Note: the PDK is modified. The flow below ran on IHP SG13G2 with a modified .lib file, in which the cells' delays, pin capacitances and power were randomly rescaled. The results are therefore not those of the original IHP SG13G2. The other PDK files (.lef, .gds, wire RC) are unchanged.

--- config.mk ---
export PLATFORM = ihp-sg13g2
export DESIGN_NAME = regfile_scan_reader
export DESIGN_NICKNAME = d
export VERILOG_FILES = /design/src/rtl/regfile_dbg_pkg.sv /design/src/rtl/regfile_shadow_mem.sv /design/src/rtl/regfile_scan_reader.sv
export SDC_FILE = /design/constraint.sdc
export NUM_CORES = 1
export LEC_CHECK = 0
export ABC_CLOCK_PERIOD_IN_PS = 3600
export BUFFER_PORTS_ARGS = -buffer_cell sg13g2_buf_2
export CORE_UTILIZATION = 60
export DETAILED_ROUTE_END_ITERATION = 6
export LIB_FILES = /design/modified/sg13g2_stdcell_typ_1p20V_25C.lib
export PLACE_DENSITY = 0.79
export SLEW_MARGIN = 10
export SYNTH_ARGS = -nofsm -noshare
export SYNTH_HDL_FRONTEND = slang
export SYNTH_SLANG_ARGS = --single-unit
--- constraint.sdc ---
create_clock -name i_clk -period 3.6 [get_ports i_clk]
set_input_delay 0.72 -clock i_clk [delete_from_list [all_inputs] [get_ports i_clk]]
set_output_delay 0.72 -clock i_clk [all_outputs]
set_load 0.02 [all_outputs]
--- src/rtl/regfile_dbg_pkg.sv ---
// Shared types and sizes for the register-file debug scan reader.
package regfile_dbg_pkg;

   typedef enum logic [1:0] {IDLE, READ, HOLD, DONE} scan_state_t;

   localparam int REGFILE_NUM_REGS = 32;
   localparam int REGFILE_ADDR_W   = 5;
   localparam int REGFILE_DATA_W   = 32;

endpackage

--- src/rtl/regfile_shadow_mem.sv ---
// Shadow copy of the last emitted register values; one posedge write port, one combinational read port.
module regfile_shadow_mem
   import regfile_dbg_pkg::*;
#(
   parameter int NUM_REGS = REGFILE_NUM_REGS,
   parameter int ADDR_W   = REGFILE_ADDR_W,
   parameter int DATA_W   = REGFILE_DATA_W
) (
   input  logic              i_clk,
   input  logic              i_we,
   input  logic [ADDR_W-1:0] i_waddr,
   input  logic [DATA_W-1:0] i_wdata,
   input  logic [ADDR_W-1:0] i_raddr,
   output logic [DATA_W-1:0] o_rdata
);

   // No reset: the parent's shadow-valid flag decides whether contents mean anything.
   logic [DATA_W-1:0] r_mem [NUM_REGS];

   always_ff @(posedge i_clk) begin
      if (i_we) begin
         r_mem[i_waddr] <= i_wdata;
      end
   end

   assign o_rdata = r_mem[i_raddr];

endmodule

--- src/rtl/regfile_scan_reader.sv ---
// Walks the register file through read port 3 and streams {addr,data} beats on valid/ready.
//  state | meaning
//  IDLE  | waiting for start; addr parked at 0
//  READ  | sample rd3 for addr, decide emit or skip
//  HOLD  | beat presented, waiting for out_ready
//  DONE  | one-cycle completion pulse, shadow becomes valid
module regfile_scan_reader
   import regfile_dbg_pkg::*;
#(
   parameter int NUM_REGS = REGFILE_NUM_REGS,
   parameter int ADDR_W   = REGFILE_ADDR_W,
   parameter int DATA_W   = REGFILE_DATA_W
) (
   input  logic              i_clk,
   input  logic              i_reset,
   input  logic              i_start,
   input  logic              i_changed_only,
   output logic [ADDR_W-1:0] o_ra3,
   input  logic [DATA_W-1:0] i_rd3,
   output logic              o_out_valid,
   input  logic              i_out_ready,
   output logic [ADDR_W-1:0] o_out_addr,
   output logic [DATA_W-1:0] o_out_data,
   output logic              o_busy,
   output logic              o_done,
   output logic [ADDR_W:0]   o_beat_count
);

   scan_state_t       r_state;
   scan_state_t       w_next_state;
   logic [ADDR_W-1:0] r_addr;
   logic              r_mode;
   logic              r_shadow_valid;
   logic              r_out_valid;
   logic [ADDR_W-1:0] r_out_addr;
   logic [DATA_W-1:0] r_out_data;
   logic [ADDR_W:0]   r_beat_count;
   logic [DATA_W-1:0] w_shadow_rdata;
   logic              w_shadow_we;
   logic              w_last;
   logic              w_skip;

   assign w_last = (r_addr == ADDR_W'(NUM_REGS - 1));
   assign w_skip = r_mode & r_shadow_valid & (i_rd3 == w_shadow_rdata);

   regfile_shadow_mem #(
      .NUM_REGS (NUM_REGS),
      .ADDR_W   (ADDR_W),
      .DATA_W   (DATA_W)
   ) u_shadow (
      .i_clk   (i_clk),
      .i_we    (w_shadow_we),
      .i_waddr (r_addr),
      .i_wdata (r_out_data),
      .i_raddr (r_addr),
      .o_rdata (w_shadow_rdata)
   );

   always_ff @(posedge i_clk) begin
      if (!i_reset) begin
         r_state <= IDLE;
      end else begin
         r_state <= w_next_state;
      end
   end

   always_comb begin
      w_next_state = r_state;
      case (r_state)
         IDLE: if (i_start) w_next_state = READ;
         READ: begin
            if (!w_skip)     w_next_state = HOLD;
            else if (w_last) w_next_state = DONE;
         end
         HOLD: if (i_out_ready) w_next_state = w_last ? DONE : READ;
         DONE: w_next_state = IDLE;
         default: w_next_state = IDLE;
      endcase
   end

   always_comb begin
      o_busy      = (r_state != IDLE);
      o_done      = (r_state == DONE);
      w_shadow_we = (r_state == HOLD) & i_out_ready;
   end

   // Datapath: address walk, captured beat, counters and shadow validity.
   always_ff @(posedge i_clk) begin
      if (!i_reset) begin
         r_addr         <= '0;
         r_mode         <= 1'b0;
         r_shadow_valid <= 1'b0;
         r_out_valid    <= 1'b0;
         r_out_addr     <= '0;
         r_out_data     <= '0;
         r_beat_count   <= '0;
      end else begin
         case (r_state)
            IDLE: if (i_start) begin
               r_addr       <= '0;
               r_beat_count <= '0;
               r_mode       <= i_changed_only;
            end
            READ: begin
               if (!w_skip) begin
                  r_out_valid <= 1'b1;
                  r_out_addr  <= r_addr;
                  r_out_data  <= i_rd3;
               end else if (!w_last) begin
                  r_addr <= r_addr + ADDR_W'(1);
               end
            end
            HOLD: if (i_out_ready) begin
               r_out_valid  <= 1'b0;
               r_beat_count <= r_beat_count + (ADDR_W+1)'(1);
               if (!w_last) r_addr <= r_addr + ADDR_W'(1);
            end
            DONE: begin
               r_shadow_valid <= 1'b1;
               r_addr         <= '0;
            end
            default: ;
         endcase
      end
   end

   assign o_ra3        = r_addr;
   assign o_out_valid  = r_out_valid;
   assign o_out_addr   = r_out_addr;
   assign o_out_data   = r_out_data;
   assign o_beat_count = r_beat_count;

endmodule

--- ihp-sg13g2_excerpts/config.mk ---
# From ihp-sg13g2/config.mk (excerpt)
# A value set with ?= is a default, which the design's own settings replace.
export DONT_USE_CELLS += \
sg13g2_lgcp_1 \
sg13g2_sighold \
sg13g2_slgcp_1 \
sg13g2_dfrbp_2
export IO_PLACER_V ?= Metal2
export IO_PLACER_H ?= Metal3
export MIN_ROUTING_LAYER    ?= Metal2
export MAX_ROUTING_LAYER    ?= Metal5
--- ihp-sg13g2_excerpts/tech.lef ---
# From ihp-sg13g2/lef/sg13g2_tech.lef (excerpt)
LAYER Metal2
  TYPE ROUTING ;
  DIRECTION VERTICAL ;
  PITCH 0.48 ;
  WIDTH 0.20 ;
END Metal2
LAYER Metal3
  TYPE ROUTING ;
  DIRECTION HORIZONTAL ;
  PITCH 0.42 ;
  WIDTH 0.20 ;
END Metal3
LAYER Metal4
  TYPE ROUTING ;
  DIRECTION VERTICAL ;
  PITCH 0.48 ;
  WIDTH 0.20 ;
END Metal4
LAYER Metal5
  TYPE ROUTING ;
  DIRECTION HORIZONTAL ;
  PITCH 0.42 ;
  WIDTH 0.20 ;
END Metal5
# From ihp-sg13g2/lef/sg13g2_stdcell.lef (excerpt)
SITE CoreSite
  CLASS CORE ;
  SIZE 0.48 BY 3.78 ;
END CoreSite
--- ihp-sg13g2_excerpts/setRC.tcl ---
# From ihp-sg13g2/setRC.tcl (excerpt)
# Resistance in kohm and capacitance in pF, per um of wire. Final timing uses extracted values instead.
set_layer_rc -layer Metal2 -resistance 2.53519E-03 -capacitance 1.69121E-04
set_layer_rc -layer Metal3 -resistance 1.54329E-03 -capacitance 1.82832E-04
set_layer_rc -layer Metal4 -resistance 6.31424E-04 -capacitance 1.66454E-04
set_layer_rc -layer Metal5 -resistance 6.84051E-04 -capacitance 8.57431E-05
set_wire_rc -signal -resistance 2.07259E-03 -capacitance 1.73072E-04
set_wire_rc -clock -resistance 2.48603E-03 -capacitance 1.44812E-04
--- ihp-sg13g2_excerpts/modified/cells.lib ---
/* modified .lib: these are not the original PDK's values */
/* Excerpt of the modified library that the flow read. It holds, for a selection of cell families,
   the type with the most total area after synthesis (run 1). It also covers part of the worst setup
   path after synthesis (run 1). Some of that path's arcs have their delay table, with only the
   index points near the path's slews and loads. Where several tables fit an arc's edges, the
   slowest sets its delay; tables that set no delay on this path are left out. The other tables are
   samples, cut to their first index points. Other cells, attributes and tables are omitted. */
/* /design/modified/sg13g2_stdcell_typ_1p20V_25C.lib (modified) */
library (sg13g2_stdcell_typ_1p20V_25C) {
  delay_model : table_lookup;
  capacitive_load_unit (1,pf);
  leakage_power_unit : "1pW";
  time_unit : "1ns";
  voltage_unit : "1V";
  nom_voltage : 1.2;
  power_lut_template (POWER_7x7ds1) {
    variable_1 : input_transition_time;
    variable_2 : total_output_net_capacitance;
  }
  lu_table_template (TIMING_DELAY_7x7ds1) {
    variable_1 : input_net_transition;
    variable_2 : total_output_net_capacitance;
  }
  power_lut_template (passive_POWER_7x1ds1) {
    variable_1 : input_transition_time;
  }
  cell (sg13g2_a21oi_1) {
    area : 9.072;
    cell_leakage_power : 57.2385;
    pin (Y) {
      direction : "output";
      function : "!((A1*A2)+B1)";
    }
    pin (A1) {
      direction : "input";
      capacitance : 0.0029235;
    }
    pin (A2) {
      direction : "input";
      capacitance : 0.00295801;
    }
    pin (B1) {
      direction : "input";
      capacitance : 0.00279194;
    }
  }
  cell (sg13g2_a221oi_1) {
    area : 14.5152;
    pin (Y) {
      direction : "output";
      function : "!((A1*A2)+(B1*B2)+C1)";
      timing () {
        related_pin : "A2";
        timing_sense : negative_unate;
        timing_type : combinational;
        when : "(A1 * B1 * !B2 * !C1)";
        cell_rise (TIMING_DELAY_7x7ds1) {
          index_1 ("0.0186, 0.0966");
          index_2 ("0.001, 0.0234");
          values ( \
            "0.0593105, 0.159139", \
            "0.074444, 0.174901" \
          );
        }
      }
    }
    pin (A1) {
      direction : "input";
      capacitance : 0.00287755;
    }
    pin (A2) {
      direction : "input";
      capacitance : 0.0029124;
    }
    pin (B1) {
      direction : "input";
      capacitance : 0.00283679;
    }
    pin (B2) {
      direction : "input";
      capacitance : 0.00292997;
    }
    pin (C1) {
      direction : "input";
      capacitance : 0.00277022;
    }
  }
  cell (sg13g2_and2_1) {
    area : 9.072;
    cell_leakage_power : 67.4289;
    pin (X) {
      direction : "output";
      function : "(A*B)";
    }
    pin (A) {
      direction : "input";
      capacitance : 0.00231373;
    }
    pin (B) {
      direction : "input";
      capacitance : 0.00230787;
    }
  }
  cell (sg13g2_and4_1) {
    area : 14.5152;
    pin (X) {
      direction : "output";
      function : "(A*B*C*D)";
      timing () {
        related_pin : "D";
        timing_sense : positive_unate;
        timing_type : combinational;
        cell_rise (TIMING_DELAY_7x7ds1) {
          index_1 ("0.0186, 0.0966");
          index_2 ("0.001, 0.0234");
          values ( \
            "0.115925, 0.184687", \
            "0.139124, 0.208204" \
          );
        }
      }
    }
    pin (A) {
      direction : "input";
      capacitance : 0.00215649;
    }
    pin (B) {
      direction : "input";
      capacitance : 0.00227117;
    }
    pin (C) {
      direction : "input";
      capacitance : 0.00226698;
    }
    pin (D) {
      direction : "input";
      capacitance : 0.00227423;
    }
  }
  cell (sg13g2_buf_1) {
    area : 7.2576;
    cell_leakage_power : 77.2219;
    pin (X) {
      direction : "output";
      function : "A";
      internal_power () {
        related_pin : "A";
        rise_power (POWER_7x7ds1) {
          index_1 ("0.0186, 0.0966");
          index_2 ("0.001, 0.0234");
          values ( \
            "0.00617157, 0.00661437", \
            "0.00587849, 0.00624144" \
          );
        }
      }
    }
    pin (A) {
      direction : "input";
      capacitance : 0.00301031;
    }
  }
  cell (sg13g2_buf_8) {
    area : 23.5872;
    pin (X) {
      direction : "output";
      function : "A";
      timing () {
        related_pin : "A";
        timing_sense : positive_unate;
        timing_type : combinational;
        cell_rise (TIMING_DELAY_7x7ds1) {
          index_1 ("0.0186, 0.0966, 0.174");
          index_2 ("0.001, 0.1872");
          values ( \
            "0.0530769, 0.122275", \
            "0.0889946, 0.15931", \
            "0.112362, 0.184543" \
          );
        }
      }
    }
    pin (A) {
      direction : "input";
      capacitance : 0.0113925;
    }
  }
  cell (sg13g2_dfrbpq_1) {
    area : 48.9888;
    cell_leakage_power : 239.943;
    pin (Q) {
      direction : "output";
      function : "IQ";
      timing () {
        related_pin : "CLK";
        timing_sense : non_unate;
        timing_type : rising_edge;
        cell_rise (TIMING_DELAY_7x7ds1) {
          index_1 ("0.0186, 0.0966, 0.174");
          index_2 ("0.001, 0.0234");
          values ( \
            "0.118797, 0.168383", \
            "0.147351, 0.197374", \
            "0.16686, 0.21679" \
          );
        }
      }
    }
    pin (CLK) {
      direction : "input";
      capacitance : 0.00288047;
      internal_power () {
        rise_power (passive_POWER_7x1ds1) {
          index_1 ("0.0186, 0.0966, 0.174");
          values ( \
            "0.0132562, 0.0127926, 0.0128243" \
          );
        }
      }
    }
    pin (D) {
      direction : "input";
      capacitance : 0.0014764;
    }
    pin (RESET_B) {
      direction : "input";
      capacitance : 0.00529013;
    }
    ff (IQ,IQN) {
      clear : "RESET_B'";
      clocked_on : "CLK";
      next_state : "D";
    }
  }
  cell (sg13g2_inv_1) {
    area : 5.4432;
    cell_leakage_power : 27.7214;
    pin (Y) {
      direction : "output";
      function : "!(A)";
      timing () {
        related_pin : "A";
        timing_sense : negative_unate;
        timing_type : combinational;
        cell_rise (TIMING_DELAY_7x7ds1) {
          index_1 ("0.0186, 0.0966");
          index_2 ("0.001, 0.0234");
          values ( \
            "0.0150122, 0.0619747", \
            "0.0290784, 0.0929867" \
          );
        }
      }
    }
    pin (A) {
      direction : "input";
      capacitance : 0.00367034;
    }
  }
  cell (sg13g2_mux2_1) {
    area : 18.144;
    cell_leakage_power : 167.511;
    pin (X) {
      direction : "output";
      function : "(!S*A0)+(S*A1)";
      timing () {
        related_pin : "A0";
        timing_sense : positive_unate;
        timing_type : combinational;
        cell_rise (TIMING_DELAY_7x7ds1) {
          index_1 ("0.0186, 0.0966");
          index_2 ("0.001, 0.0234");
          values ( \
            "0.0668757, 0.126655", \
            "0.0969375, 0.156998" \
          );
        }
      }
      internal_power () {
        related_pin : "S";
        rise_power (POWER_7x7ds1) {
          index_1 ("0.0186, 0.0966");
          index_2 ("0.001, 0.0234, 0.039");
          values ( \
            "0.0137059, 0.0142806, 0.0143222", \
            "0.013568, 0.0141136, 0.0142017" \
          );
        }
      }
    }
    pin (A0) {
      direction : "input";
      capacitance : 0.00294738;
    }
    pin (A1) {
      direction : "input";
      capacitance : 0.00305769;
    }
    pin (S) {
      direction : "input";
      capacitance : 0.00535333;
    }
  }
  cell (sg13g2_nand3_1) {
    area : 9.072;
    cell_leakage_power : 59.2857;
    pin (Y) {
      direction : "output";
      function : "!(A*B*C)";
    }
    pin (A) {
      direction : "input";
      capacitance : 0.00359971;
    }
    pin (B) {
      direction : "input";
      capacitance : 0.00376186;
    }
    pin (C) {
      direction : "input";
      capacitance : 0.00372396;
    }
  }
  cell (sg13g2_nand4_1) {
    area : 10.8864;
    pin (Y) {
      direction : "output";
      function : "!(A*B*C*D)";
      timing () {
        related_pin : "C";
        timing_sense : negative_unate;
        timing_type : combinational;
        cell_fall (TIMING_DELAY_7x7ds1) {
          index_1 ("0.0186, 0.0966");
          index_2 ("0.001, 0.0234");
          values ( \
            "0.0498895, 0.161982", \
            "0.0660492, 0.180874" \
          );
        }
      }
    }
    pin (A) {
      direction : "input";
      capacitance : 0.00358879;
    }
    pin (B) {
      direction : "input";
      capacitance : 0.00376292;
    }
    pin (C) {
      direction : "input";
      capacitance : 0.00378634;
    }
    pin (D) {
      direction : "input";
      capacitance : 0.00374917;
    }
  }
  cell (sg13g2_nor2_1) {
    area : 7.2576;
    cell_leakage_power : 46.4372;
    pin (Y) {
      direction : "output";
      function : "!(A+B)";
    }
    pin (A) {
      direction : "input";
      capacitance : 0.00392248;
    }
    pin (B) {
      direction : "input";
      capacitance : 0.00376559;
    }
  }
  cell (sg13g2_nor4_2) {
    area : 21.7728;
    pin (Y) {
      direction : "output";
      function : "!(A+B+C+D)";
      timing () {
        related_pin : "C";
        timing_sense : negative_unate;
        timing_type : combinational;
        cell_rise (TIMING_DELAY_7x7ds1) {
          index_1 ("0.0186, 0.0966");
          index_2 ("0.001, 0.0468");
          values ( \
            "0.0622129, 0.249224", \
            "0.0783122, 0.266988" \
          );
        }
      }
    }
    pin (A) {
      direction : "input";
      capacitance : 0.00742896;
    }
    pin (B) {
      direction : "input";
      capacitance : 0.00737514;
    }
    pin (C) {
      direction : "input";
      capacitance : 0.00731696;
    }
    pin (D) {
      direction : "input";
      capacitance : 0.00713882;
    }
  }
  cell (sg13g2_o21ai_1) {
    area : 9.072;
    cell_leakage_power : 58.2544;
    pin (Y) {
      direction : "output";
      function : "!((A1+A2)*B1)";
      timing () {
        related_pin : "A2";
        timing_sense : negative_unate;
        timing_type : combinational;
        cell_fall (TIMING_DELAY_7x7ds1) {
          index_1 ("0.0186, 0.0966");
          index_2 ("0.001, 0.0234");
          values ( \
            "0.0275257, 0.0935711", \
            "0.0437959, 0.118119" \
          );
        }
      }
    }
    pin (A1) {
      direction : "input";
      capacitance : 0.00411329;
    }
    pin (A2) {
      direction : "input";
      capacitance : 0.00407553;
    }
    pin (B1) {
      direction : "input";
      capacitance : 0.00391575;
    }
  }
  cell (sg13g2_or2_1) {
    area : 9.072;
    cell_leakage_power : 90.767;
    pin (X) {
      direction : "output";
      function : "(A+B)";
      timing () {
        related_pin : "A";
        timing_sense : positive_unate;
        timing_type : combinational;
        cell_rise (TIMING_DELAY_7x7ds1) {
          index_1 ("0.0186, 0.0966");
          index_2 ("0.001, 0.0234");
          values ( \
            "0.040584, 0.0880855", \
            "0.0673419, 0.11522" \
          );
        }
      }
    }
    pin (A) {
      direction : "input";
      capacitance : 0.00239469;
    }
    pin (B) {
      direction : "input";
      capacitance : 0.00222821;
    }
  }
  cell (sg13g2_tiehi) {
    area : 7.2576;
    cell_leakage_power : 25.5491;
    pin (L_HI) {
      direction : "output";
      function : "1";
    }
  }
  cell (sg13g2_xor2_1) {
    area : 14.5152;
    cell_leakage_power : 79.4713;
    pin (X) {
      direction : "output";
      function : "(A^B)";
      timing () {
        related_pin : "A";
        timing_sense : non_unate;
        timing_type : combinational;
        cell_rise (TIMING_DELAY_7x7ds1) {
          index_1 ("0.0186, 0.0966");
          index_2 ("0.001, 0.0234, 0.039");
          values ( \
            "0.0299504, 0.0972402, 0.143327", \
            "0.0445432, 0.114121, 0.160358" \
          );
        }
      }
    }
    pin (A) {
      direction : "input";
      capacitance : 0.00586018;
    }
    pin (B) {
      direction : "input";
      capacitance : 0.00523832;
    }
  }
}
(results with the modified .lib)
* Yosys cells after proc, flatten, opt, wreduce, memory -nomap -nowiden
Memory sizes are Yosys's and may differ from the RTL's. A register that Yosys moved wholly into a read port is not among the register bits.
Cells that the tools add are included.
** Word-level totals
- Register bits after elaboration :: 53
- Memory bits (writable) :: 1024
- Input port bits :: 37
- Output and inout port bits :: 51
- Word-level logic and storage cells :: 56
- Memories kept :: 1
** Cells by class
- Add/sub/neg operators :: 2
- Equal/unequal tests :: 10
- Mux-type cells :: 21
- Bitwise operators :: 4
- Reduce and logical (&&, ||, !) cells :: 10
** Memory list
- u_shadow.r_mem :: depth 32, bits a word 32, read ports 1, clocked after Yosys merged registers in 1, wr ports 1, line regfile_shadow_mem.sv:18 : logic [DATA_W-1:0] r_mem [NUM_REGS];
** Operators by type and width (number)
- $eq A32 B32 Y1 :: 1
- $mux W5 :: 6
- $pmux W5 S4 :: 1
- $mux W6 :: 2
- $pmux W6 S2 :: 1
- $reduce_and A3 Y1 :: 4
- $mux W2 :: 5
- $ne A2 B2 Y1 const B :: 4
- $pmux W2 S4 :: 1
- $add A6 B1 Y6 const B :: 1
- $reduce_bool A2 Y1 :: 3
- $add A5 B1 Y5 const B :: 1
- $eq A5 B5 Y1 const B :: 1
- $eq A2 B2 Y1 const B :: 2
- $mux W1 :: 4
- $reduce_and A2 Y1 :: 2
- $and A1 B1 Y1 :: 3
- $ne A3 B3 Y1 const B :: 1
- $eq A2 B1 Y1 const B :: 1
- $logic_not A2 Y1 :: 1
- $pmux W1 S2 :: 1
- $not A1 Y1 :: 1

* Logic depth before layout (Yosys ltp)
Gate-level depths: netlist (run 1).
- Depth after elaboration :: 6
- Depth in mapped cells :: 16
- Depth with buffers taken out :: 10

* Modules after synthesis
Synthesis (run 1) repeated with hierarchy kept, for this count alone.
** Unflattened totals
- Cell total of the unflattened synthesis :: 3473
- Area total of the unflattened synthesis :: 96066.6 um^2
** Modules (own cells, without submodules)
- regfile_shadow_mem :: instances 1, cells an instance 3112, area an instance 90387.6 um^2, sequential area each 50164.5 um^2
- regfile_scan_reader :: instances 1, cells an instance 361, area an instance 5679.0 um^2, sequential area each 2596.4 um^2

* Least setup slack after synthesis (run 1)
Ideal clock, no wire load.
- Path kind :: input to register
- From :: in i_rd3[0]
- To :: reg with a tool-made name
- Library setup time :: 0.096 ns
- Data arrival time :: 1.504 ns
- Setup slack :: 2.000 ns
- Stages on the path :: 11
- Path buffers :: 2
- Cells stage by stage :: inv_1 or2_1 o21ai_1 a221oi_1 nand4_1 nor4_2 and4_1 buf_8 buf_16 o21ai_1 a221oi_1
** RTL lines
- start: declaration :: line regfile_scan_reader.sv:19 : input logic [DATA_W-1:0] i_rd3,

* The excerpt's cells in the synthesized netlist (run 1)
** Instances and area
- dfrbpq_1 :: number 1082, area of all instances 53005.9 um^2
- mux2_1 :: number 1165, area of all instances 21137.8 um^2
- buf_1 :: number 186, area of all instances 1349.9 um^2
- buf_8 :: number 53, area of all instances 1250.1 um^2
- nor2_1 :: number 138, area of all instances 1001.5 um^2
- o21ai_1 :: number 96, area of all instances 870.9 um^2
- nand3_1 :: number 82, area of all instances 743.9 um^2
- a21oi_1 :: number 67, area of all instances 607.8 um^2
- xor2_1 :: number 23, area of all instances 333.8 um^2
- nor4_2 :: number 10, area of all instances 217.7 um^2
- a221oi_1 :: number 14, area of all instances 203.2 um^2
- and2_1 :: number 19, area of all instances 172.4 um^2
- nand4_1 :: number 13, area of all instances 141.5 um^2
- or2_1 :: number 13, area of all instances 117.9 um^2
- inv_1 :: number 14, area of all instances 76.2 um^2
- and4_1 :: number 4, area of all instances 58.1 um^2
- tiehi :: number 1, area of all instances 7.3 um^2
- other types (23) :: number 615, area of all instances 12420.1 um^2
- all cells :: number 3595, area of all instances 93716.1 um^2

* Slew, load and delay along the worst setup path after synthesis (run 1)
Ideal clock, no wire load.
** Start of the path
- Path kind :: input to register
- Arrival at the input port :: 0.7200 ns
** Arc by arc
- inv_1 :: timing arc A -> Y, edge in and out fall -> rise, input transition 0.0000 ns, fanout 2, load capacitance 0.0060 pF, cell delay 0.0213 ns, arrival at the output 0.7413 ns
- or2_1 :: timing arc A -> X, edge in and out rise -> rise, input transition 0.0210 ns, fanout 1, load capacitance 0.0040 pF, cell delay 0.0478 ns, arrival at the output 0.7891 ns
- o21ai_1 :: timing arc B1 -> Y, edge in and out rise -> fall, input transition 0.0199 ns, fanout 1, load capacitance 0.0028 pF, cell delay 0.0271 ns, arrival at the output 0.8162 ns
- a221oi_1 :: timing arc B1 -> Y, edge in and out fall -> rise, input transition 0.0247 ns, fanout 1, load capacitance 0.0039 pF, cell delay 0.0619 ns, arrival at the output 0.8781 ns
- nand4_1 :: timing arc C -> Y, edge in and out rise -> fall, input transition 0.0597 ns, fanout 1, load capacitance 0.0073 pF, cell delay 0.0902 ns, arrival at the output 0.9684 ns
- nor4_2 :: timing arc C -> Y, edge in and out fall -> rise, input transition 0.0750 ns, fanout 2, load capacitance 0.0062 pF, cell delay 0.0953 ns, arrival at the output 1.0637 ns
- and4_1 :: timing arc D -> X, edge in and out rise -> rise, input transition 0.0804 ns, fanout 1, load capacitance 0.0116 pF, cell delay 0.1669 ns, arrival at the output 1.2306 ns
- buf_8 :: timing arc A -> X, edge in and out rise -> rise, input transition 0.0597 ns, fanout 5, load capacitance 0.0621 pF, cell delay 0.0949 ns, arrival at the output 1.3255 ns
- buf_16 :: timing arc A -> X, edge in and out rise -> rise, input transition 0.0431 ns, fanout 10, load capacitance 0.0426 pF, cell delay 0.0723 ns, arrival at the output 1.3978 ns
- o21ai_1 :: timing arc A2 -> Y, edge in and out rise -> fall, input transition 0.0244 ns, fanout 1, load capacitance 0.0029 pF, cell delay 0.0343 ns, arrival at the output 1.4321 ns
- a221oi_1 :: timing arc A2 -> Y, edge in and out fall -> rise, input transition 0.0381 ns, fanout 2, load capacitance 0.0029 pF, cell delay 0.0717 ns, arrival at the output 1.5038 ns
** End of the path
- Data arrival time :: 1.5038 ns
- Data required time :: 3.5038 ns
- Setup slack :: 2.0000 ns

(results with the modified .lib)
==> results of run 1 <==
-- final timing paths --
path	from	end	slack (ps)	cells after the start
max	flip-flop	o_out_data[0]	670	16
min	r_mode	r_mode	210	2
max reg2reg	flip-flop	o_out_data[0]	670	16
min reg2reg	r_mode	r_mode	210	2
-- routing by layer --
layer / vias up / GRT usage [%]
Metal5: - / 0
Metal2: 15600 / 33.0
Metal3: 1073 / 23.4
Metal4: 32 / 0.746
Metal1: 15800 / -
-- flip-flops by register name, summed over array words and instances (netlist names), named ones only --
| name | flops |
|---|---|
| o_ra3 | 5 |
| r_shadow_valid | 1 |
| o_out_data | 32 |
| r_state | 2 |
| o_out_addr | 5 |
| u_shadow.r_mem | 1024 |
| r_mode | 1 |
| o_out_valid | 1 |
| o_beat_count | 6 |
-- worst min-delay path, stage by stage, from the launching register on --
cell	delay, ps
dfrbpq_1	140
nand2_1	20
a21oi_1	20
-- area by class of cell --
| class | instances | share of cell area [%] |
|---|---|---|
| tie cells | 1082 | 7.16 |
| inverters | 18 | 0.0993 |
| multi-input cells | 2086 | 32.4 |
| clock inverters | 1 | 0.00993 |
| flip-flops and latches | 1082 | 48.4 |
| clock buffers | 193 | 7.99 |
| repair buffers | 561 | 4.02 |
-- Yosys cell counts, types with 39 or more instances --
master,n
nand3_1,82
o21ai_1,96
buf_1,186
buf_2,108
buf_8,53
nor2_1,138
nand2_1,87
dfrbpq_1,1082
mux2_1,1165
a21oi_1,67
buf_4,40
nand2b_1,39
mux4_1,200
-- power by group --
group	switching [mW]	internal, mW
Combinational	0.637	0.600
Sequential	0.0632	19.7
Clock	4.29	8.43
Total	4.99	28.7
-- kinds of logic after synthesis --
logic type / Yosys count / synth area share (%)
AND/OR/NAND/NOR: 476 / 4.47
AO/OA/AOI/OAI: 216 / 2.25
buffers and inverters: 426 / 5.57
other: 1 / 0.00774
XOR/XNOR: 29 / 0.449
multiplexers: 1365 / 30.7
flip-flops: 1082 / 56.6
==> out/metrics.cfg, run 1 <==
[setup_path]
crit_buf_inv=6
critPathMaxStageDelay_ps=310
worstPathCellList=buf_2 > buf_1 > buf_1 > buf_1 > mux2_1 > mux4_1 > nand2_1 > nand3_1 > xnor2_1 > nand3_1 > nor4_2 > and4_1 > buf_8 > buf_1 > o21ai_1 > a21oi_1
path_delay_family=buffers and inverters
crit_required_ps=3920
cp-start-kind=flip-flop
cp_max_fo=8
path_class=reg2reg
crit_slowest_cell=and4_1
crit_path_end_kind=flip-flop
cpMostUsedCell=buf_1
critPathArrivalTime_ps=3250

[clock_network]
hold_buffers=0
htree_levels=5
cts_num_sinks=1082
clkTransAtPathRegs_ps=20
clk_root_buffer_cell=buf_16
numCtsBuffers=185
cts_tree=done
insertion_delay_ps=430
post-cts-setup-buffer-count=0
cts-resized-gates=0
cts_max_path_buffers=4

[run_status]
status=complete, but fails checks
violations=fanout limit

[power_and_ir_drop]
power_leakage_nw=1790
p_total_mw=33.7
ir_drop_mv=6.63
power.density_nw_per_um2=308

[grt]
antenna_found_initial=1
grt_max_degree=17
gr-total-overflow=0
grt_pass1_vias=33600
grtUsageTotal_pct=14.1
grt_pass1_wl_um=291000

[yosys]
synth_cell_types=40
synth.area.top_cells=dfrbpq_1, mux2_1, mux4_1, buf_1, buf_8
yosys.area.top_type=dfrbpq_1
yosysWarnings=1
synth_top_area_share_pct=56.6
yosys_register_bits=1082
synth_flop_cell=dfrbpq_1
syn_avg_cell_area_um2=26.1
seq_area_frac_synth_pct=56.6
syn-cell-area_um2=93700
syn_inst=3595

[finish]
final_common_cell=mux2_1
multi_input_area_um2=35500
finalInstanceArea_um2=110000
seq_area_um2=53000
stdcell_count=5023
layout_common_cells=mux2_1, dfrbpq_1, tiehi, buf_1, mux4_1
fin_util_pct=70.7
fin_nets=5053
fillerInstances=6221
syn2layout_area_growth_pct=17.0
antennaDiodeCount=0
drive_gt1_share_pct=7.21

[routing]
drt-initial-drc-count=2050
wire_per_inst_um=40.8
drc=0
wl_metal4_um=9100
firstDrtPassIters=5
wl_metal3_um=93500
topRoutingLayerUsed=Metal5
via_count=32500
antenna_left=0
wl_metal2_um=102000
wirelength_um=205000
viasPerCell=6.47

[die]
io_pins=88
rows=104
die_w_um=430
tapCellCount=0
start_util_pct=60.4
core_um2=155000
fp.dieH_um=430
die_area_um2=185000

[timing]
setup_violations=0
hold_ws_ps=205
slew_headroom_pct=66.0
fin_ws_ps=666
tightest_slew_ps=853
slew_violations=0
drv_fanout=1
fmax_mhz=341
rsz0062_at_grt=false
min_period_over_period_pct=81.5
min_period_ps=2930
finClkSkew_ps=21.3
timing_hold_violations_final=0
finalSetupTns_ps=0

[job]
drv_cap=0

[place]
place_area_um2=101000
place_hpwl_um=151000
port_buffers=87
place.gp.congestion=0.490
pre_cts_ws_ps=714
place_inst=4829

[hold_path]
hold_class=reg2reg

Note: power is estimated with default switching activity, not from simulation.
==> run 2, diff against run 1 <==
--- a/config.mk
+++ b/config.mk
@@ -5,7 +5,8 @@
 export SDC_FILE = /design/constraint.sdc
 export NUM_CORES = 1
 export LEC_CHECK = 0
-export ABC_CLOCK_PERIOD_IN_PS = 3600
+export ABC_AREA = 1
+export ABC_CLOCK_PERIOD_IN_PS = 3000
 export BUFFER_PORTS_ARGS = -buffer_cell sg13g2_buf_2
 export CORE_UTILIZATION = 60
 export DETAILED_ROUTE_END_ITERATION = 6
==> constraint.sdc (replaced) <==
create_clock -name i_clk -period 3 [get_ports i_clk]
set_input_delay 0.6 -clock i_clk [delete_from_list [all_inputs] [get_ports i_clk]]
set_output_delay 0.6 -clock i_clk [all_outputs]
set_load 0.02 [all_outputs]
(results with the modified .lib)
==> run 2 against run 1 <==
The flow still finishes with violations (fanout limit); die area rose by 3.5%; non-clock buffer count rose by 369; via count rose by 48%; sequential cell count did not move; first-iteration DRC count rose by 72%; critical path type unchanged; largest power group unchanged.
==> out/metrics.cfg, run 2 <==
[clock_network]
clkTransAtPathRegs_ps=20
cts-resized-gates=0
hold_buffers=0
numCtsBuffers=185
cts_max_path_buffers=4
cts_num_sinks=1082
post-cts-setup-buffer-count=0
clk_root_buffer_cell=buf_16
cts_tree=done
insertion_delay_ps=430
htree_levels=5

[timing]
setup_violations=0
fmax_mhz=361
timing_hold_violations_final=0
hold_ws_ps=206
tightest_slew_ps=821
fin_ws_ps=231
drv_fanout=1
finalSetupTns_ps=0
finClkSkew_ps=18.4
slew_headroom_pct=67.3
min_period_ps=2770
rsz0062_at_grt=false
slew_violations=0
min_period_over_period_pct=92.3

[finish]
syn2layout_area_growth_pct=17.4
layout_common_cells=a21oi_1, dfrbpq_1, tiehi, nor2_1, buf_1
fillerInstances=7332
multi_input_area_um2=35500
final_common_cell=a21oi_1
largest_reg_flops=1024
finalInstanceArea_um2=114000
fin_nets=7891
drive_gt1_share_pct=4.77
seq_area_um2=53000
top_register=u_shadow.r_mem

[power_and_ir_drop]
seqPwrFrac_pct=58.1
clock_power_share_pct=36.8
power_leakage_nw=1760
power.density_nw_per_um2=363
switching_share_pct=16.0
p_sw_mw=6.64
ir_drop_mv=10.2
pwr-share-comb_pct=5.1
p_int_mw=34.8

[die]
die_w_um=438
fp.dieH_um=438
tapCellCount=0
core_um2=161000
io_pins=88
die_area_um2=192000
start_util_pct=60.4
rows=106

[yosys]
syn_inst=6218
yosysWarnings=1
syn_avg_cell_area_um2=15.6
synth.most_common_cell=a21oi_1
yosys_register_bits=1082
synth.area.top_cells=dfrbpq_1, a21oi_1, nor2_1, nand2_1, nand2b_1
muxShareOfSynthArea_pct=0
seq_area_frac_synth_pct=54.5
synth_simple_gate_area_share_pct=16.5
synth_xor_area_share_pct=0.194
synth_common_cells=a21oi_1, dfrbpq_1, nor2_1
synth_flop_cell=dfrbpq_1
yosys.area.top_type=dfrbpq_1
synth_top_area_share_pct=54.5
synth_cell_types=31
syn-cell-area_um2=97300
synth_comb_area_leader=compound AO/OA/AOI/OAI gates
synth_compound_area_share_pct=19.8

[grt]
grt_pass1_vias=45600
antenna_found_initial=1
grtUsageTotal_pct=15.2
gr-total-overflow=0
grt_max_degree=17
grt_pass1_wl_um=340000

[setup_path]
crit_buf_inv=6
cp_max_fo=8
path_delay_family=buffers and inverters
worstPathCellList=buf_1 > buf_1 > buf_1 > buf_1 > a21oi_1 > nand2_1 > nand2_1 > a21oi_1 > nand2b_1 > nand2_1 > a21oi_1 > a21oi_1 > nand2_1 > nor2_1 > nand2_1 > nor2_1 > nand3_1 > nand2_2 > buf_2 > buf_1 > o21ai_1 > a21oi_1
cp-start-kind=flip-flop
crit_path_end_kind=flip-flop
critPathArrivalTime_ps=3100
path_class=reg2reg
crit_required_ps=3330
crit_slowest_cell=dfrbpq_1
critPathMaxStageDelay_ps=410

[place]
pre_cts_ws_ps=296
place_area_um2=106000
place_hpwl_um=174000
port_buffers=87
place.gp.congestion=0.500

[routing]
wire_per_inst_um=29.2
via_count=48200
antenna_left=0
viasPerCell=6.13
drc=0
firstDrtPassIters=5
drt-initial-drc-count=3527
wirelength_um=230000

[run_status]
status=complete, but fails checks
violations=fanout limit

[job]
drv_cap=0

[hold_path]
hold_class=reg2reg

## run 2: changes by cell type after synthesis, moves of 133 or more
cell	change
nand2_1	+499
buf_2	+164
mux2_1	-1165
a21oi_1	+1771
inv_1	+336
nand2b_1	+245
nor2_1	+913
o21ai_1	+133
mux4_1	-200
## run 2: final timing paths
| kind | start | endpoint | slack [ps] | cells past startpoint |
|---|---|---|---|---|
| max | flip-flop | o_out_data[16] | 230 | 22 |
| min | o_out_addr[0] | o_out_addr[0] | 210 | 2 |
| max reg2reg | flip-flop | o_out_data[16] | 230 | 22 |
| min reg2reg | o_out_addr[0] | o_out_addr[0] | 210 | 2 |
## run 2: metal layers
layer	global-route usage, %	vias up	wire length (um)
Metal1	-	23500	-
Metal2	37.8	22200	113000
Metal3	23.2	2409	96500
Metal4	1.29	66	19600
Metal5	0	-	554
## run 2: cell families (layout without fill, tap and decap cells)
group,after synthesis,in the layout
xor gates and xnor gates,13,13
DFF,1082,1082
buffers and inverters,917,1479
and+or+nand+nor,2094,2094
AOI/OAI and AO/OA,2111,2111
other,1,1083
## run 2: power by group through the flow
stage                     clock, mW  sequential [mW]  combinational (mW)
after floorplan                   0             24.2                1.48
after global placement            0             24.3                2.00
after detailed placement          0             24.3                2.03
after CTS                      15.2             24.1                2.05
after global routing           15.8             24.1                2.32
final                          15.3             24.1                2.12
## run 2: worst register-to-register path, stage delays in order, from the launching register on
cell and delay, ps:
dfrbpq_1 410, buf_1 260, buf_1 200, buf_1 160, buf_1 190, a21oi_1 60, nand2_1 30, nand2_1 40
a21oi_1 40, nand2b_1 50, nand2_1 40, a21oi_1 70, a21oi_1 130, nand2_1 50, nor2_1 190, nand2_1 60
nor2_1 40, nand3_1 80, nand2_2 80, buf_2 200, buf_1 200, o21ai_1 60, a21oi_1 30
## run 2: area by class of cell
type                            instances  share of cell area (%)
Clock inverter                          1                 0.00953
Inverter                              355                    1.71
Timing Repair Buffer                  930                    6.27
Clock buffer                          193                    7.66
Sequential cell                      1082                    46.4
Antenna cell                            1                 0.00476
Multi-Input combinational cell       4218                    31.1
Tie cell                             1082                    6.87
## run 2: per-stage QoR
| stage | utilization (%) | instances | total power, mW |
|---|---|---|---|
| 3_3_place_gp | 65.5 | 7667 | 26.3 |
| 3_5_place_dp | 65.5 | 7667 | 26.3 |
| 4_1_cts | 70.9 | 7861 | 41.4 |
| 2_1_floorplan | - | 7299 | 25.7 |
| 5_1_grt | 70.9 | 7861 | 42.2 |
| 6_report | 70.9 | 7862 | 41.5 |
==> run 3, diff against run 2 <==
--- a/config.mk
+++ b/config.mk
@@ -6,7 +6,7 @@
 export NUM_CORES = 1
 export LEC_CHECK = 0
 export ABC_AREA = 1
-export ABC_CLOCK_PERIOD_IN_PS = 3000
+export ABC_CLOCK_PERIOD_IN_PS = 2700
 export BUFFER_PORTS_ARGS = -buffer_cell sg13g2_buf_2
 export CORE_UTILIZATION = 60
 export DETAILED_ROUTE_END_ITERATION = 6
==> constraint.sdc (replaced) <==
create_clock -name i_clk -period 2.7 [get_ports i_clk]
set_input_delay 0.54 -clock i_clk [delete_from_list [all_inputs] [get_ports i_clk]]
set_output_delay 0.54 -clock i_clk [all_outputs]
set_load 0.02 [all_outputs]
(results with the modified .lib)
==> run 3 against run 2 <==
The run still ends with fanout limit unresolved; count of clock-buffer cells in the layout is the same; sequential power grew 11%; via count grew 1.1%; fmax grew 12%; critical path depth shrank 1; critical endpoint is now o_out_data[3]; largest cell class unchanged; largest power group unchanged; highest routed layer unchanged.
==> out/metrics.cfg, run 3 (synthesis gave the netlist of run 2 again) <==
[routing]
wire_per_inst_um=29.3
drt-initial-drc-count=4224
wl_metal2_um=113000
firstDrtPassIters=5
via_count=48700
wl_metal4_um=19700
topRoutingLayerUsed=Metal5
wirelength_um=232000
viasPerCell=6.17
drc=0
wl_metal3_um=98500
antenna_left=0

[finish]
final_common_cell=a21oi_1
syn2layout_area_growth_pct=18.1
largest_reg_flops=1024
drive_gt1_share_pct=5.07
top_register=u_shadow.r_mem
layout_common_cells=a21oi_1, dfrbpq_1, tiehi, nor2_1, buf_1
antennaDiodeCount=0
fin_nets=7934
finalInstanceArea_um2=115000

[setup_path]
crit_required_ps=3020
rr_worst_depth=21
r2r-end=o_out_data[3]
crit_path_end_kind=flip-flop
worstPathCellList=inv_4 > buf_1 > buf_1 > buf_1 > a21oi_1 > nand2_1 > nand2_1 > a21oi_1 > a21oi_1 > nand2_1 > nand2_1 > xnor2_1 > a21oi_1 > nand3_1 > nor2_1 > nand3_1 > nand2_2 > buf_2 > buf_1 > o21ai_1 > a21oi_1
critPathArrivalTime_ps=2790
path_class=reg2reg
critPathMaxStageDelay_ps=280
cp_max_fo=8
cp-start-kind=flip-flop
crit_slowest_cell=dfrbpq_1
r2r_setup_slack_ps=230
cpMostUsedCell=a21oi_1

[power_and_ir_drop]
pwr-share-comb_pct=5.1
p_int_mw=38.7
seqPwrFrac_pct=58.0
p_sw_mw=7.43
power_leakage_nw=1750
ir_drop_mv=13.2
power.density_nw_per_um2=402
clock_power_share_pct=36.9
switching_share_pct=16.1

[timing]
setup_violations=0
min_period_ps=2470
hold_ws_ps=203
slew_violations=0
tightest_slew_ps=529
finalSetupTns_ps=0
slew_headroom_pct=78.9
fmax_mhz=406
min_period_over_period_pct=91.3
rsz0062_at_grt=false
finClkSkew_ps=16.0
timing_hold_violations_final=0
drv_fanout=1

[clock_network]
cts_num_sinks=1082
htree_levels=5
clkTransAtPathRegs_ps=20
clk_root_buffer_cell=buf_16
cts-resized-gates=0
hold_buffers=0
cts_max_path_buffers=4
numCtsBuffers=185
insertion_delay_ps=420
post-cts-setup-buffer-count=0
cts_tree=done

[place]
place.gp.congestion=0.495
place_area_um2=106000
place_hpwl_um=176000
port_buffers=87

[grt]
grt_pass1_vias=46400
gr-total-overflow=0
grt_max_degree=17
antenna_found_initial=1
grt_pass1_wl_um=344000
grtUsageTotal_pct=15.3

[die]
rows=106
core_um2=161000
io_pins=88
die_area_um2=192000
die_w_um=438
start_util_pct=60.4
tapCellCount=0
fp.dieH_um=438

[hold_path]
hold_start=o_out_addr[2]
holdPathStages=2
hold_class=reg2reg
hold_end=o_out_addr[2]

[run_status]
violations=fanout limit
status=complete, but fails checks

[job]
drv_cap=0

[run 3: changes by cell type in the layout (fill, tap and decap cells not counted), sizes merged]
cell and change:
buf +43, antennanp -1
[run 3: how the worst max path moves through the flow]
| stage | from | to |
|---|---|---|
| 2_1_floorplan | flip-flop | flip-flop |
| 3_3_place_gp | flip-flop | o_out_data[5] |
| 3_5_place_dp | flip-flop | o_out_data[22] |
| 4_1_cts | flip-flop | o_out_data[3] |
| 5_1_grt | flip-flop | o_out_data[22] |
| 6_report | flip-flop | o_out_data[3] |
[run 3: metrics by stage]
step	total power [mW]	setup slack, ps	cells	util, %
after floorplan	28.6	1300	7299	-
after global placement	29.2	308	7709	65.8
final	46.2	235	7904	71.3
after global routing	46.9	88.1	7904	71.3
after CTS	46.0	281	7904	71.3
after detailed placement	29.2	314	7710	65.8
[run 3: critical path, delay by kind of cell, from the launching register on]
kind                   cells  cell delay (ps)
XOR/XNOR                   1              140
buffers and inverters      6             1040
AND/OR/NAND/NOR            8              610
flip-flops                 1              280
AO/OA/AOI/OAI              6              280
[run 3: power by group through the flow]
stage / registers [mW] / clock network (mW) / logic, mW
after floorplan: 26.9 / 0 / 1.64
after global placement: 27.0 / 0 / 2.22
after detailed placement: 27.0 / 0 / 2.25
after CTS: 26.8 / 16.9 / 2.27
after global routing: 26.8 / 17.5 / 2.57
final: 26.8 / 17.0 / 2.35
[run 3: cell type report]
| class | count | area (um^2) |
|---|---|---|
| multi-input combinational | 4218 | 35500 |
| clock inverter | 1 | 10.9 |
| timing repair buffer | 973 | 7760 |
| fill | 7372 | 46300 |
| clock buffer | 193 | 8750 |
| tie | 1082 | 7850 |
| sequential | 1082 | 53000 |
| inverter | 355 | 1960 |
[run 3: routing by layer]
metal	global-route usage, %	vias to the layer above
Metal5	0	-
Metal4	1.26	34
Metal3	23.6	2390
Metal2	38.0	22700
Metal1	-	23600
